[src/rtl/led_pkg.sv]
// Shared constants and types for the LED strip path (loader and shifter).
package led_pkg;

   localparam int unsigned NUM_LEDS     = 6;
   localparam int unsigned BITS_PER_LED = 24;
   localparam int unsigned FRAME_BITS   = NUM_LEDS * BITS_PER_LED;
   localparam int unsigned CNT_W        = 8;

   typedef enum logic [2:0] {
      IDLE,
      RECV,
      OVERFLOW,
      COMMIT,
      ERROR
   } loader_state_t;

endpackage

[src/rtl/led_frame_loader_if.sv]
// SPI pins from the MCU plus the committed frame bus towards led_shifter.
interface led_frame_loader_if;
   import led_pkg::*;

   logic                  sclk;
   logic                  sdi;
   logic                  cs_n;
   logic [FRAME_BITS-1:0] rgb;
   logic                  frame_valid;
   logic                  frame_err;
   logic                  busy;

   modport master (
      output sclk, sdi, cs_n,
      input  rgb, frame_valid, frame_err, busy
   );

   modport slave (
      input  sclk, sdi, cs_n,
      output rgb, frame_valid, frame_err, busy
   );

endinterface

[src/rtl/sync_edge.sv]
// Multi-flop synchroniser for an asynchronous pin, with a rising-edge pulse on the synced level.
module sync_edge #(
   parameter int unsigned STAGES  = 2,
   parameter logic        RST_VAL = 1'b0
) (
   input  logic clk,
   input  logic rst,
   input  logic d,
   output logic q,
   output logic rise_c
);

   logic [STAGES-1:0] chain_q;
   logic              prev_q;

   always_ff @(posedge clk or negedge rst) begin
      if (!rst) begin
         chain_q <= {STAGES{RST_VAL}};
         prev_q  <= RST_VAL;
      end else begin
         chain_q <= {chain_q[STAGES-2:0], d};
         prev_q  <= chain_q[STAGES-1];
      end
   end

   assign q      = chain_q[STAGES-1];
   assign rise_c = q & ~prev_q;

endmodule

[src/rtl/led_frame_loader.sv]
// SPI frame receiver: shifts bits into a shadow register and commits whole frames atomically to rgb.
module led_frame_loader
   import led_pkg::*;
#(
   parameter int unsigned SYNC_STAGES = 2
) (
   input  logic             clk,
   input  logic             rst,
   led_frame_loader_if.slave bus
);

   logic sclk_rise_c;
   logic sclk_s_unused;
   logic cs_n_s;
   logic cs_rise_c;
   logic sdi_s;
   logic sdi_rise_unused;

   sync_edge #(.STAGES(SYNC_STAGES), .RST_VAL(1'b0)) u_sync_sclk (
      .clk(clk), .rst(rst), .d(bus.sclk), .q(sclk_s_unused), .rise_c(sclk_rise_c)
   );

   sync_edge #(.STAGES(SYNC_STAGES), .RST_VAL(1'b1)) u_sync_cs_n (
      .clk(clk), .rst(rst), .d(bus.cs_n), .q(cs_n_s), .rise_c(cs_rise_c)
   );

   sync_edge #(.STAGES(SYNC_STAGES), .RST_VAL(1'b0)) u_sync_sdi (
      .clk(clk), .rst(rst), .d(bus.sdi), .q(sdi_s), .rise_c(sdi_rise_unused)
   );

   loader_state_t         state_q;
   loader_state_t         state_d;
   logic [CNT_W-1:0]      cnt_q;
   logic [FRAME_BITS-1:0] shadow_q;
   logic [FRAME_BITS-1:0] rgb_q;
   logic                  frame_valid_q;
   logic                  frame_err_q;
   logic                  busy_q;

   logic full_c;
   logic clr_c;
   logic shift_c;
   logic commit_c;
   logic err_c;
   logic busy_c;

   assign full_c = (cnt_q == CNT_W'(FRAME_BITS));

   always_ff @(posedge clk or negedge rst) begin
      if (!rst) state_q <= IDLE;
      else      state_q <= state_d;
   end

   // A cs_n rise takes priority over an sclk rise seen in the same cycle.
   always_comb begin
      state_d = state_q;
      case (state_q)
         IDLE:     if (!cs_n_s) state_d = RECV;
         RECV: begin
            if (cs_rise_c)                state_d = full_c ? COMMIT : ERROR;
            else if (sclk_rise_c && full_c) state_d = OVERFLOW;
         end
         OVERFLOW: if (cs_rise_c) state_d = ERROR;
         COMMIT:   state_d = IDLE;
         ERROR:    state_d = IDLE;
         default:  state_d = IDLE;
      endcase
   end

   // busy follows the next state so the registered flag lines up with the state register.
   always_comb begin
      clr_c    = 1'b0;
      shift_c  = 1'b0;
      commit_c = 1'b0;
      err_c    = 1'b0;
      busy_c   = 1'b0;
      clr_c    = (state_q == IDLE) && !cs_n_s;
      shift_c  = (state_q == RECV) && sclk_rise_c && !cs_rise_c && !full_c;
      commit_c = (state_q == COMMIT);
      err_c    = (state_q == ERROR);
      busy_c   = (state_d == RECV) || (state_d == OVERFLOW);
   end

   always_ff @(posedge clk or negedge rst) begin
      if (!rst) begin
         cnt_q         <= '0;
         shadow_q      <= '0;
         rgb_q         <= '0;
         frame_valid_q <= 1'b0;
         frame_err_q   <= 1'b0;
         busy_q        <= 1'b0;
      end else begin
         if (clr_c)        cnt_q <= '0;
         else if (shift_c) cnt_q <= cnt_q + CNT_W'(1);
         if (shift_c)  shadow_q <= {shadow_q[FRAME_BITS-2:0], sdi_s};
         if (commit_c) rgb_q    <= shadow_q;
         frame_valid_q <= commit_c;
         frame_err_q   <= err_c;
         busy_q        <= busy_c;
      end
   end

   assign bus.rgb         = rgb_q;
   assign bus.frame_valid = frame_valid_q;
   assign bus.frame_err   = frame_err_q;
   assign bus.busy        = busy_q;

endmodule

[src/flat_wrapper.sv]
// flat-port wrapper written by rule: the top's interface ports become plain ports
module led_frame_loader_flat import led_pkg::*;
#(
   parameter int unsigned SYNC_STAGES = 2
)
  (clk, rst, bus_sclk, bus_sdi, bus_cs_n, bus_rgb, bus_frame_valid, bus_frame_err, bus_busy);
  led_frame_loader_if bus_i ();
  input  logic clk;
  input  logic rst;
  input wire logic [$bits(bus_i.sclk)-1:0] bus_sclk;
  input wire logic [$bits(bus_i.sdi)-1:0] bus_sdi;
  input wire logic [$bits(bus_i.cs_n)-1:0] bus_cs_n;
  output wire logic [$bits(bus_i.rgb)-1:0] bus_rgb;
  output wire logic [$bits(bus_i.frame_valid)-1:0] bus_frame_valid;
  output wire logic [$bits(bus_i.frame_err)-1:0] bus_frame_err;
  output wire logic [$bits(bus_i.busy)-1:0] bus_busy;
  assign bus_i.sclk = bus_sclk;
  assign bus_i.sdi = bus_sdi;
  assign bus_i.cs_n = bus_cs_n;
  assign bus_rgb = bus_i.rgb;
  assign bus_frame_valid = bus_i.frame_valid;
  assign bus_frame_err = bus_i.frame_err;
  assign bus_busy = bus_i.busy;
  led_frame_loader #(.SYNC_STAGES(SYNC_STAGES)) u_core (.clk(clk), .rst(rst), .bus(bus_i));
endmodule
[config.mk]
export PLATFORM = asap7
export DESIGN_NAME = led_frame_loader_flat
export DESIGN_NICKNAME = d
export VERILOG_FILES = /design/src/rtl/led_pkg.sv /design/src/rtl/led_frame_loader_if.sv /design/src/rtl/sync_edge.sv /design/src/rtl/led_frame_loader.sv /design/src/flat_wrapper.sv
export SDC_FILE = /design/constraint.sdc
export NUM_CORES = 1
export LEC_CHECK = 0
export BUFFER_PORTS_ARGS = -buffer_cell BUFx2_ASAP7_75t_R
export CAP_MARGIN = 30
export CORE_ASPECT_RATIO = 1.2
export CORE_UTILIZATION = 25
export CORNER = TC
export CTS_BUF_LIST = BUFx8_ASAP7_75t_R
export CTS_CLUSTER_DIAMETER = 15
export DETAILED_ROUTE_END_ITERATION = 16
export PLACE_DENSITY = 0.39
export SLEW_MARGIN = 15
export SYNTH_ARGS = -nofsm -noshare
export SYNTH_HDL_FRONTEND = slang
export SYNTH_SLANG_ARGS = --single-unit
[constraint.sdc]
# times in ps, capacitances in fF
create_clock -name clk -period 350 [get_ports clk]
set_input_delay 70 -clock clk [delete_from_list [all_inputs] [get_ports clk]]
set_output_delay 70 -clock clk [all_outputs]
set_load 5 [all_outputs]
-- Yosys cells after proc, flatten, opt, wreduce, memory -nomap -nowiden
Index checks and enable logic that the tools add are counted.
W data, S select, Z words.
- flip-flop bits (word level): 310
- input port bits: 5
- output and inout port bits: 147
- logic and storage cells: 43
- add/subtract/negate cells: 1
- equality and inequality tests: 7
- mux-type cells: 8
- bitwise gates (word level): 4
- reductions and logical operators: 11
- operator list (cell ; number):
    $mux W8 ; 2
    $mux W3 ; 5
    $eq A3 B2 Y1 const B ; 3
    $pmux W3 S3 ; 1
    $add A8 B1 Y8 const B ; 1
    $eq A8 B8 Y1 const B ; 1
    $eq A3 B1 Y1 const B ; 2
    $logic_and A1 B1 Y1 ; 5
    $eq A3 B3 Y1 const B ; 1
    $logic_not A1 Y1 ; 3
    $logic_not A3 Y1 ; 1
    $and A1 B1 Y1 ; 2
    $not A1 Y1 ; 2
    $reduce_bool A2 Y1 ; 1
    $logic_or A1 B1 Y1 ; 1

-- Logic depth before layout (Yosys ltp)
Gate-level depths: netlist of the first run.
- depth in word-level cells: 8
- depth in mapped cells: 7

-- Cells and area by module
Synthesis of the first run repeated with hierarchy kept, for this count alone.
- cells, all modules: 1169
- area, all modules: 193.010 um2
- modules (own cells, without submodules) (module ; instances ; cells an instance ; area an instance (um2)):
    led_frame_loader ; 1 ; 1148 ; 188.636
    sync_edge ; 3 ; 7 ; 1.458

-- Worst setup path after synthesis of the first run
Ideal clock, no wire load.
- path kind: register to register
- start: register u_core.cnt_q[4]
- end: register u_core.shadow_q[113]
- arrival: 238.3 ps
- slack: 87.0 ps
- stages on the path, launching flop included: 8
- path buffers: 2
- clock period less this slack: 263.0 ps
- cells stage by stage: DFFASRHQNx1 -> INVx2 -> AND4x2 -> AOI21x1 -> AND2x4 -> BUFx12f -> BUFx4f -> AOI21x1
- longest elaborated chain between the ends: 3
- RTL lines (element ; RTL line ; RTL):
    start: declaration ; led_frame_loader.sv:33 ; logic [CNT_W-1:0] cnt_q;
    start signal: assignment ; led_frame_loader.sv:94 ; else if (shift_c) cnt_q <= cnt_q + CNT_W'(1);
    $eq A8 B8 Y1 ; led_frame_loader.sv:47 ; assign full_c = (cnt_q == CNT_W'(FRAME_BITS));
    $logic_not A1 Y1 ; led_frame_loader.sv:78 ; shift_c = (state_q == RECV) && sclk_rise_c && !cs_rise_c && !full_c;
    $logic_and A1 B1 Y1 ; led_frame_loader.sv:78 ;
    end signal: assignment ; led_frame_loader.sv:95 ; if (shift_c) shadow_q <= {shadow_q[FRAME_BITS-2:0], sdi_s};
    end: declaration ; led_frame_loader.sv:34 ; logic [FRAME_BITS-1:0] shadow_q;
No other way between the ends.
A chain may end at the register's enable or synchronous reset.

-- Worst setup path after layout of the first run
- start: register u_core.state_q[2]
- end: register u_core.shadow_q[28]
- longest elaborated chain between the ends: 4
- RTL lines (element ; RTL line ; RTL):
    start: declaration ; led_frame_loader.sv:31 ; loader_state_t state_q;
    start signal: assignment ; led_frame_loader.sv:51 ; else state_q <= state_d;
    $eq A3 B1 Y1 ; led_frame_loader.sv:78 ;
    $logic_and A1 B1 Y1 (3 in a row) ; led_frame_loader.sv:78 ;
No other way between the ends.

==> results of run 1 <==
[what timing repair did]
| item | CTS | global route |
|---|---|---|
| hold buffers | 7 | 0 |
| hold endpoints to repair | 29 | 0 |
| endpoints found under the setup margin | 0 | 0 |
[per-stage QoR]
stage                     area [sq um]  total power, W
after floorplan                    213         0.00210
after global placement             227         0.00212
after detailed placement           227         0.00213
after CTS                          237         0.00303
after global routing               237         0.00312
final                              237         0.00298
[worst paths after layout]
| check | start | endpoint | slack (ps) | depth (start not counted) |
|---|---|---|---|---|
| worst max-delay path | u_core.state_q[2]$_DFF_PN0_ | u_core.shadow_q[28]$_DFFE_PN0P_ | 39 | 6 |
| worst min-delay path | rst | u_core.bus.rgb[130]$_DFFE_PN0P_ | 10 | 2 |
| worst max register to register | u_core.state_q[2]$_DFF_PN0_ | u_core.shadow_q[28]$_DFFE_PN0P_ | 39 | 6 |
| worst min register to register | u_core.u_sync_cs_n.chain_q[0]$_DFF_PN1_ | u_core.u_sync_cs_n.chain_q[1]$_DFF_PN1_ | 46 | 1 |
| max in group asynchronous | rst | u_core.bus.rgb[61]$_DFFE_PN0P_ | 203 | 3 |
| min in group clk | bus_sclk | u_core.u_sync_sclk.chain_q[0]$_DFF_PN0_ | 21 | 3 |
[sequential cells by signal, indices dropped and copies added, names as in the netlist, 2 cells and up]
signal,cells
u_core.bus.rgb,144
u_core.shadow_q,144
u_core.cnt_q,8
u_core.state_q,3
u_core.u_sync_cs_n.chain_q,2
u_core.u_sync_sclk.chain_q,2
u_core.u_sync_sdi.chain_q,2
[routing by layer]
metal | global-route usage, % | part of all wire (%) | vias up
M7 | 0 | 0 | -
M6 | 0 | 0 | 0
M5 | 1.31 | 3.1 | 0
M4 | 1.59 | 6.0 | 132
M3 | 10.7 | 48 | 379
M2 | 13.3 | 43 | 7149
M1 | - | - | 4439
[synthesized netlist by cell type, types with 2 or more instances]
master and n:
OR4x1 2, AND3x1 6, BUFx6f 6, BUFx2 51, DFFASRHQNx1 310, AND4x2 2
AOI211x1 3, NAND2x1 149, INVx1 158, BUFx3 5, AND2x2 6, OA31x2 5
OA21x2 292, AO21x1 3, AND4x1 4, INVx2 5, OR3x1 5, BUFx4f 3
BUFx12f 16, AOI21x1 145
[cells by family (layout without fill, tap and decap cells)]
family | count (synthesis) | after routing | synth area share (%)
other | 1 | 310 | 0.0219
and+or+nand+nor | 178 | 178 | 7.93
DFF | 310 | 310 | 58.9
xor gates and xnor gates | 1 | 1 | 0.0805
AOI/OAI and AO/OA | 451 | 451 | 24.6
buffers and inverters | 244 | 423 | 8.42
[power groups by stage]
stage               Sequential (W)  Clock (W)  Combinational (W)
finish                     0.00143   0.000889           0.000669
CTS                        0.00143   0.000916           0.000677
floorplan                  0.00140          0           0.000703
detailed placement         0.00145          0           0.000675
global placement           0.00145          0           0.000668
global route               0.00145   0.000956           0.000714
[final cells by class]
| cell class | count | area, sq um |
|---|---|---|
| clock buffer | 51 | 8.92 |
| tap | 286 | 8.34 |
| inverter | 163 | 7.20 |
| sequential | 310 | 118 |
| clock inverter | 20 | 0.962 |
| multi-input combinational | 630 | 65.0 |
| timing repair buffer | 189 | 15.6 |
| tie | 310 | 13.6 |
| fill | 3739 | 554 |
==> impl_metrics.py, run 1 <==
metrics = {
    "status": {
        "status": "complete, no violations",
    },
    "cts": {
        "path_clk_slew_ps": 15,
        "cts_resized": 0,
        "cts_htree_levels": 2,
        "cts.sinks": 310,
        "clk_latency_ps": 84,
        "cts_tree": "done",
        "cts_setup_buffers": 0,
        "root_buffer": "BUFx8",
        "clockBufferDepth": 3,
        "cts_buffers": 41,
    },
    "yosys": {
        "synth_cell_types": 29,
        "synthesis.area_sq_um": 199,
        "synthFlopType": "DFFASRHQNx1",
        "yosys.area.top_type": "DFFASRHQNx1",
        "syn_area_per_cell_sq_um": 0.168,
        "synth_top_area_share_pct": 58.9,
        "synthCells": 1185,
        "async_flop_share_pct": 100,
        "seq_area_frac_synth_pct": 58.9,
        "synth_area_leaders": "DFFASRHQNx1 59%, OA21x2 15%, AOI21x1 8.5%, NAND2x1 6.5%, INVx1 3.5%",
        "ys_warn_count": 1,
        "ys_seq_elements": 310,
    },
    "global_routing": {
        "grt_overflow": 0,
        "grt_pass1_wl_mm": 6.46,
        "track_usage_pct": 5.48,
        "grt_pass1_vias": 11300,
        "grt_start_max_net_pins": 116,
    },
    "sta": {
        "finalHoldViolCount": 0,
        "rsz0062_at_grt": "false",
        "tightest_slew_ps": 169,
        "clock_skew_ps": 5.12,
        "finalCritPeriodShare_pct": 88.7,
        "finalCriticalPeriod_ps": 311,
        "relSlewSlack_pct": 47.1,
        "finalMaxSlewViolations": 0,
        "setup_ws_ps": 39.4,
        "finalHoldWorstSlack_ps": 9.70,
        "setup_tns_ps": 0,
        "setup-violations-final": 0,
        "fmax_mhz": 3220,
    },
    "power_and_ir_drop": {
        "p_leak_nw": 176,
        "switching_power_w": 0.00102,
        "ir_drop_v": 0.00284,
        "combPwrFrac_pct": 22.4,
        "p_per_area_nw_per_um2": 12600,
        "seqPwrFrac_pct": 47.8,
        "intPower_w": 0.00197,
        "p_sw_share_pct": 34.1,
        "p_clk_share_pct": 29.8,
    },
    "detailed_routing": {
        "drc": 0,
        "m2_length_mm": 1.78,
        "first_pass_iters": 3,
        "vias_per_cell": 6.18,
        "wl_per_cell_um": 2.12,
        "drtAntennaViolNets": 0,
        "drtIter0Drc": 255,
        "m4WireLength_um": 250,
        "wirelength_mm": 4.15,
        "num_vias": 12100,
        "m3_length_mm": 1.99,
    },
    "finish": {
        "final_cells": 1959,
        "final_cell_mix": "310 x DFFASRHQNx1, 310 x TIEHIx1, 292 x OA21x2",
        "diodes": 0,
        "utilization_pct": 30.0,
        "areaGrowthSynthToFinish_pct": 18.9,
        "nets": 1650,
        "drive_gt1_share_pct": 33.4,
    },
    "floorplan": {
        "core_area_sq_um": 791,
        "io_pins": 152,
        "fp.dieArea_sq_um": 915,
        "die_w_um": 27.8,
        "start_util_pct": 25.2,
        "rows": 114,
        "fp.dieH_um": 32.9,
    },
    "setup_path": {
        "cp_cell_sequence": "INVx2, OR3x1, AO21x2, BUFx3, OA21x2, AOI21x1",
        "max_stage_delay_ps": 73,
        "crit_path_start_kind": "flip-flop",
        "setup.worst_path.class": "reg -> reg",
        "crit_fanout": 48,
        "cp_num_buf_inv": 2,
        "worstPathRequired_ps": 411,
        "path_delay_family": "compound AO/OA/AOI/OAI gates",
        "critPathArrivalTime_ps": 371,
        "crit_path_end_kind": "flip-flop",
        "slowest_stage": "DFFASRHQNx1",
    },
    "run": {
        "drv_cap": 0,
    },
    "place": {
        "place_inst": 1881,
        "port_buffers": 151,
        "pre_cts_ws_ps": 48.0,
        "dpl.hpwl_mm": 2.59,
        "gp_congestion": 0.520,
    },
    "hold_path": {
        "min_path_type": "in -> async",
    },
}
Power figures use the tool's default switching activity.
==> run 2, diff against run 1 <==
--- a/config.mk
+++ b/config.mk
@@ -13,6 +13,7 @@
 export CTS_BUF_LIST = BUFx8_ASAP7_75t_R
 export CTS_CLUSTER_DIAMETER = 15
 export DETAILED_ROUTE_END_ITERATION = 16
+export GPL_TIMING_DRIVEN = 0
 export PLACE_DENSITY = 0.39
 export SLEW_MARGIN = 15
 export SYNTH_ARGS = -nofsm -noshare
==> constraint.sdc (replaced) <==
# times in ps, capacitances in fF
create_clock -name clk -period 396 [get_ports clk]
set_input_delay 79.2 -clock clk [delete_from_list [all_inputs] [get_ports clk]]
set_output_delay 79.2 -clock clk [all_outputs]
set_load 5 [all_outputs]
==> run 2 against run 1 <==
Compared with the run above: total power down 6.3%; setup slack better by 48 ps; register-to-register slack better by 48 ps; sequential power down 13%; non-clock buffer count up 51; largest cell class unchanged.
==> impl_metrics.py, run 2 (synthesis results as in run 1) <==
metrics = {
    "global_routing": {
        "track_usage_pct": 5.69,
        "grt_pass1_vias": 12000,
        "grt_overflow": 0,
        "grt_start_max_net_pins": 74,
        "grt_pass1_wl_mm": 6.66,
    },
    "setup_path": {
        "crit_fanout": 10,
        "ff2ff_setup_slack_ps": 88,
        "crit_path_start_kind": "flip-flop",
        "worstPathRequired_ps": 458,
        "crit_path_end_kind": "flip-flop",
        "critPathArrivalTime_ps": 371,
        "setup.worst_path.class": "reg -> reg",
    },
    "power_and_ir_drop": {
        "p_per_area_nw_per_um2": 11400,
        "power_w": 0.00280,
        "p_leak_nw": 189,
        "ir_drop_v": 0.00233,
    },
    "floorplan": {
        "rows": 114,
        "fp.dieArea_sq_um": 915,
        "io_pins": 152,
        "fp.dieH_um": 32.9,
        "die_w_um": 27.8,
        "start_util_pct": 25.2,
        "core_area_sq_um": 791,
    },
    "detailed_routing": {
        "vias_per_cell": 6.16,
        "drtIter0Drc": 246,
        "wirelength_mm": 4.28,
        "first_pass_iters": 3,
        "drtAntennaViolNets": 0,
        "num_vias": 12400,
        "drc": 0,
        "wl_per_cell_um": 2.12,
    },
    "sta": {
        "fmax_mhz": 3240,
        "clock_skew_ps": 5.56,
        "relSlewSlack_pct": 41.4,
        "finalHoldViolCount": 0,
        "finalMaxSlewViolations": 0,
        "tightest_slew_ps": 187,
        "finalCritPeriodShare_pct": 77.9,
        "setup-violations-final": 0,
        "finalCriticalPeriod_ps": 308,
        "rsz0062_at_grt": "false",
    },
    "cts": {
        "clockBufferDepth": 3,
        "clk_latency_ps": 84,
        "cts_hold_buf": 4,
        "cts_htree_levels": 2,
        "path_clk_slew_ps": 15,
        "cts_tree": "done",
        "cts_buffers": 42,
        "root_buffer": "BUFx8",
        "cts_resized": 0,
        "cts_setup_buffers": 0,
        "cts.sinks": 310,
    },
    "run": {
        "drv_cap": 0,
    },
    "place": {
        "postPlaceCellArea_sq_um": 234,
        "dpl.hpwl_mm": 2.88,
        "gp_congestion": 0.520,
        "port_buffers": 151,
    },
    "finish": {
        "nets": 1702,
        "final_cell_mix": "310 x DFFASRHQNx1, 310 x TIEHIx1, 292 x OA21x2",
        "drive_gt1_share_pct": 35.7,
        "areaGrowthSynthToFinish_pct": 23.1,
        "fin_area_sq_um": 245,
        "diodes": 0,
    },
    "hold_path": {
        "min_path_type": "in -> reg",
    },
    "status": {
        "status": "complete, no violations",
    },
}
[run 2: metrics by stage]
step / utilization [%] / setup TNS, ps / setup slack, ps / cells / hold slack [ps]
finish: 31.0 / 0 / 87.6 / 2016 / 12.7
global route: 31.0 / 0 / 68.2 / 2016 / 4.15
CTS: 31.0 / 0 / 81.7 / 2016 / 4.18
detailed placement: 29.6 / 0 / 89.2 / 1935 / 47.9
global placement: 29.4 / -87644 / -502 / 1931 / 47.2
floorplan: - / 0 / 133 / 1494 / 46.6
[run 2: where the power goes]
part	leakage (nW)	internal, W	total [W]	switching, W
Combinational	123	0.000362	0.000697	0.000335
Sequential	52.1	0.00102	0.00125	0.000233
Clock	14.4	0.000495	0.000849	0.000354
Total	189	0.00187	0.00280	0.000923
[run 2: critical path, stage by stage, from the launching register on]
cell         delay [ps]
DFFASRHQNx1          73
INVx2                15
AND4x2               44
AOI21x1              31
AND2x4               35
BUFx12f              22
BUFx6f               34
AOI21x1              15
[run 2: worst paths after layout]
check / from / end / depth (start not counted)
setup reg to reg: u_core.cnt_q[4]$_DFFE_PN0P_ / u_core.shadow_q[102]$_DFFE_PN0P_ / 7
hold / removal: bus_cs_n / u_core.u_sync_cs_n.chain_q[0]$_DFF_PN1_ / 2
max in group asynchronous: rst / u_core.bus.rgb[79]$_DFFE_PN0P_ / 4
hold reg to reg: u_core.u_sync_sdi.chain_q[0]$_DFF_PN0_ / u_core.u_sync_sdi.chain_q[1]$_DFF_PN0_ / 1
min in group asynchronous: rst / u_core.bus.rgb[139]$_DFFE_PN0P_ / 2
setup / recovery: u_core.cnt_q[4]$_DFFE_PN0P_ / u_core.shadow_q[102]$_DFFE_PN0P_ / 7
[run 2: cell type report]
type | count | area [sq um]
buffer | 81 | 9.58
clock buffer | 57 | 9.97
tie | 310 | 13.6
timing repair buffer | 159 | 13.2
tap | 286 | 8.34
fill | 3727 | 546
multi-input combinational | 630 | 65.0
sequential | 310 | 118
clock inverter | 20 | 1.02
inverter | 163 | 7.20
[run 2: metal layers]
layer / up-vias / GRT usage, % / routed length (um)
M2: 7374 / 13.0 / 1780
M6: 0 / 0 / 0
M3: 362 / 11.6 / 2100
M7: - / 0 / 0
M4: 141 / 1.72 / 259
M5: 0 / 1.45 / 144
M1: 4548 / - / -
==> run 3, diff against run 2 <==
==> constraint.sdc (replaced) <==
# times in ps, capacitances in fF
create_clock -name clk -period 319 [get_ports clk]
set_input_delay 63.8 -clock clk [delete_from_list [all_inputs] [get_ports clk]]
set_output_delay 63.8 -clock clk [all_outputs]
set_load 5 [all_outputs]
==> run 3 against run 2 <==
Compared with the run above: sequential cell count is the same; global-route usage is essentially flat; via count grew 0.37%; critical path type unchanged.
==> impl_metrics.py, run 3 (synthesis results as in run 1) <==
metrics = {
    "sta": {
        "finalMaxSlewViolations": 0,
        "rsz0062_at_grt": "false",
        "finalHoldWorstSlack_ps": 14.4,
        "setup_tns_ps": 0,
        "fmax_mhz": 3330,
        "setup-violations-final": 0,
        "tightest_slew_ps": 189,
        "finalCriticalPeriod_ps": 300,
        "relSlewSlack_pct": 41.0,
        "clock_skew_ps": 5.16,
        "finalHoldViolCount": 0,
        "finalCritPeriodShare_pct": 94.0,
    },
    "finish": {
        "final_cells": 2025,
        "diodes": 0,
        "final_cell_mix": "310 x DFFASRHQNx1, 310 x TIEHIx1, 292 x OA21x2",
        "fillers": 3734,
        "areaGrowthSynthToFinish_pct": 23.5,
        "fin_area_sq_um": 246,
        "drive_gt1_share_pct": 36.1,
        "nets": 1711,
        "seq_area_sq_um": 118,
        "multiInputGateArea_sq_um": 65.0,
    },
    "cts": {
        "cts_buffers": 42,
        "cts.sinks": 310,
        "clk_latency_ps": 84,
        "cts_htree_levels": 2,
        "clockBufferDepth": 3,
        "path_clk_slew_ps": 15,
        "cts_tree": "done",
        "root_buffer": "BUFx8",
    },
    "place": {
        "gp_congestion": 0.520,
        "port_buffers": 151,
        "place_inst": 1935,
        "postPlaceCellArea_sq_um": 234,
        "dpl.hpwl_mm": 2.88,
    },
    "detailed_routing": {
        "wirelength_mm": 4.31,
        "vias_per_cell": 6.16,
        "drc": 0,
        "num_vias": 12500,
        "m2_length_mm": 1.79,
        "m4WireLength_um": 257,
        "wl_per_cell_um": 2.13,
        "first_pass_iters": 3,
        "drtIter0Drc": 240,
        "m3_length_mm": 2.12,
        "drtAntennaViolNets": 0,
    },
    "setup_path": {
        "worstPathRequired_ps": 382,
        "crit_fanout": 10,
        "crit_path_start_kind": "flip-flop",
        "rr_worst_depth": 7,
        "critPathArrivalTime_ps": 362,
        "setup.worst_path.class": "reg -> reg",
        "crit_start": "u_core.cnt_q[4]$_DFFE_PN0P_",
        "r2r-start": "u_core.cnt_q[4]$_DFFE_PN0P_",
        "crit_path_end_kind": "flip-flop",
    },
    "global_routing": {
        "grt_pass1_vias": 12000,
        "grt_overflow": 0,
        "grt_pass1_wl_mm": 6.69,
        "track_usage_pct": 5.71,
        "grt_start_max_net_pins": 74,
    },
    "status": {
        "status": "complete, no violations",
    },
    "hold_path": {
        "min_path_type": "in -> reg",
        "whs_path_depth": 3,
        "min-delay-start": "bus_cs_n",
    },
    "floorplan": {
        "fp.dieArea_sq_um": 915,
        "rows": 114,
        "fp.dieH_um": 32.9,
        "start_util_pct": 25.2,
        "core_area_sq_um": 791,
        "io_pins": 152,
        "die_w_um": 27.8,
    },
    "run": {
        "drv_cap": 0,
    },
    "power_and_ir_drop": {
        "ir_drop_v": 0.00294,
        "p_per_area_nw_per_um2": 14200,
        "p_leak_nw": 191,
    },
}
## run 3: cell count changes in the layout (fill, tap and decap cells not counted)
cell | before | now
BUFx3 | 5 | 14
BUFx4f | 3 | 4
BUFx2 | 205 | 204
## run 3: critical path, stage by stage, from the launching register on
cell	delay (ps)
DFFASRHQNx1	73
INVx2	15
AND4x2	44
AOI21x1	24
AND2x4	33
BUFx12f	22
BUFx6f	34
AOI21x1	15
## run 3: area by class of cell
class                      instances  share of cell area [%]
clock inverter                    20                   0.415
clock buffer                      57                    4.05
timing repair buffer             168                    5.63
sequential                       310                    47.7
buffer                            81                    3.94
tie                              310                    5.51
tap                              286                    3.39
multi-input combinational        630                    26.4
inverter                         163                    2.93
## run 3: worst paths after layout
check	endpoint	slack [ps]
worst min register to register	u_core.u_sync_sdi.chain_q[1]$_DFF_PN0_	47
min in group asynchronous	u_core.shadow_q[135]$_DFFE_PN0P_	14
worst max register to register	u_core.shadow_q[102]$_DFFE_PN0P_	19
worst max-delay path	u_core.shadow_q[102]$_DFFE_PN0P_	19
max in group asynchronous	u_core.bus.rgb[79]$_DFFE_PN0P_	141
worst min-delay path	u_core.u_sync_cs_n.chain_q[0]$_DFF_PN1_	14
## run 3: per-layer routing
metal | track usage (%) | part of all wire (%)
M7 | 0 | 0
M6 | 0 | 0
M5 | 1.45 | 3.3
M4 | 1.71 | 6.0
M3 | 11.6 | 49
M2 | 13.1 | 42
## run 3: where the power goes
part           switching [W]  total [W]  internal [W]
logic               0.000418   0.000877      0.000459
clock network       0.000441    0.00105      0.000614
registers           0.000290    0.00155       0.00126
## run 3: timing repair
| item | CTS | global route |
|---|---|---|
| setup buffers | 0 | 4 |
| endpoints found under the setup margin | 0 | 147 |
| endpoints found under the hold margin | 37 | 0 |
| resized for setup | 0 | 7 |
| hold buffers | 9 | 0 |
## run 3: stage by stage
stage / power, W / setup slack [ps] / util, %
after global routing: 0.00363 / 3.47 / 31.1
final: 0.00348 / 19.1 / 31.1
after CTS: 0.00352 / 4.70 / 31.1
after detailed placement: 0.00245 / 12.2 / 29.6
after global placement: 0.00245 / -563 / 29.4
after floorplan: 0.00230 / 56.0 / -
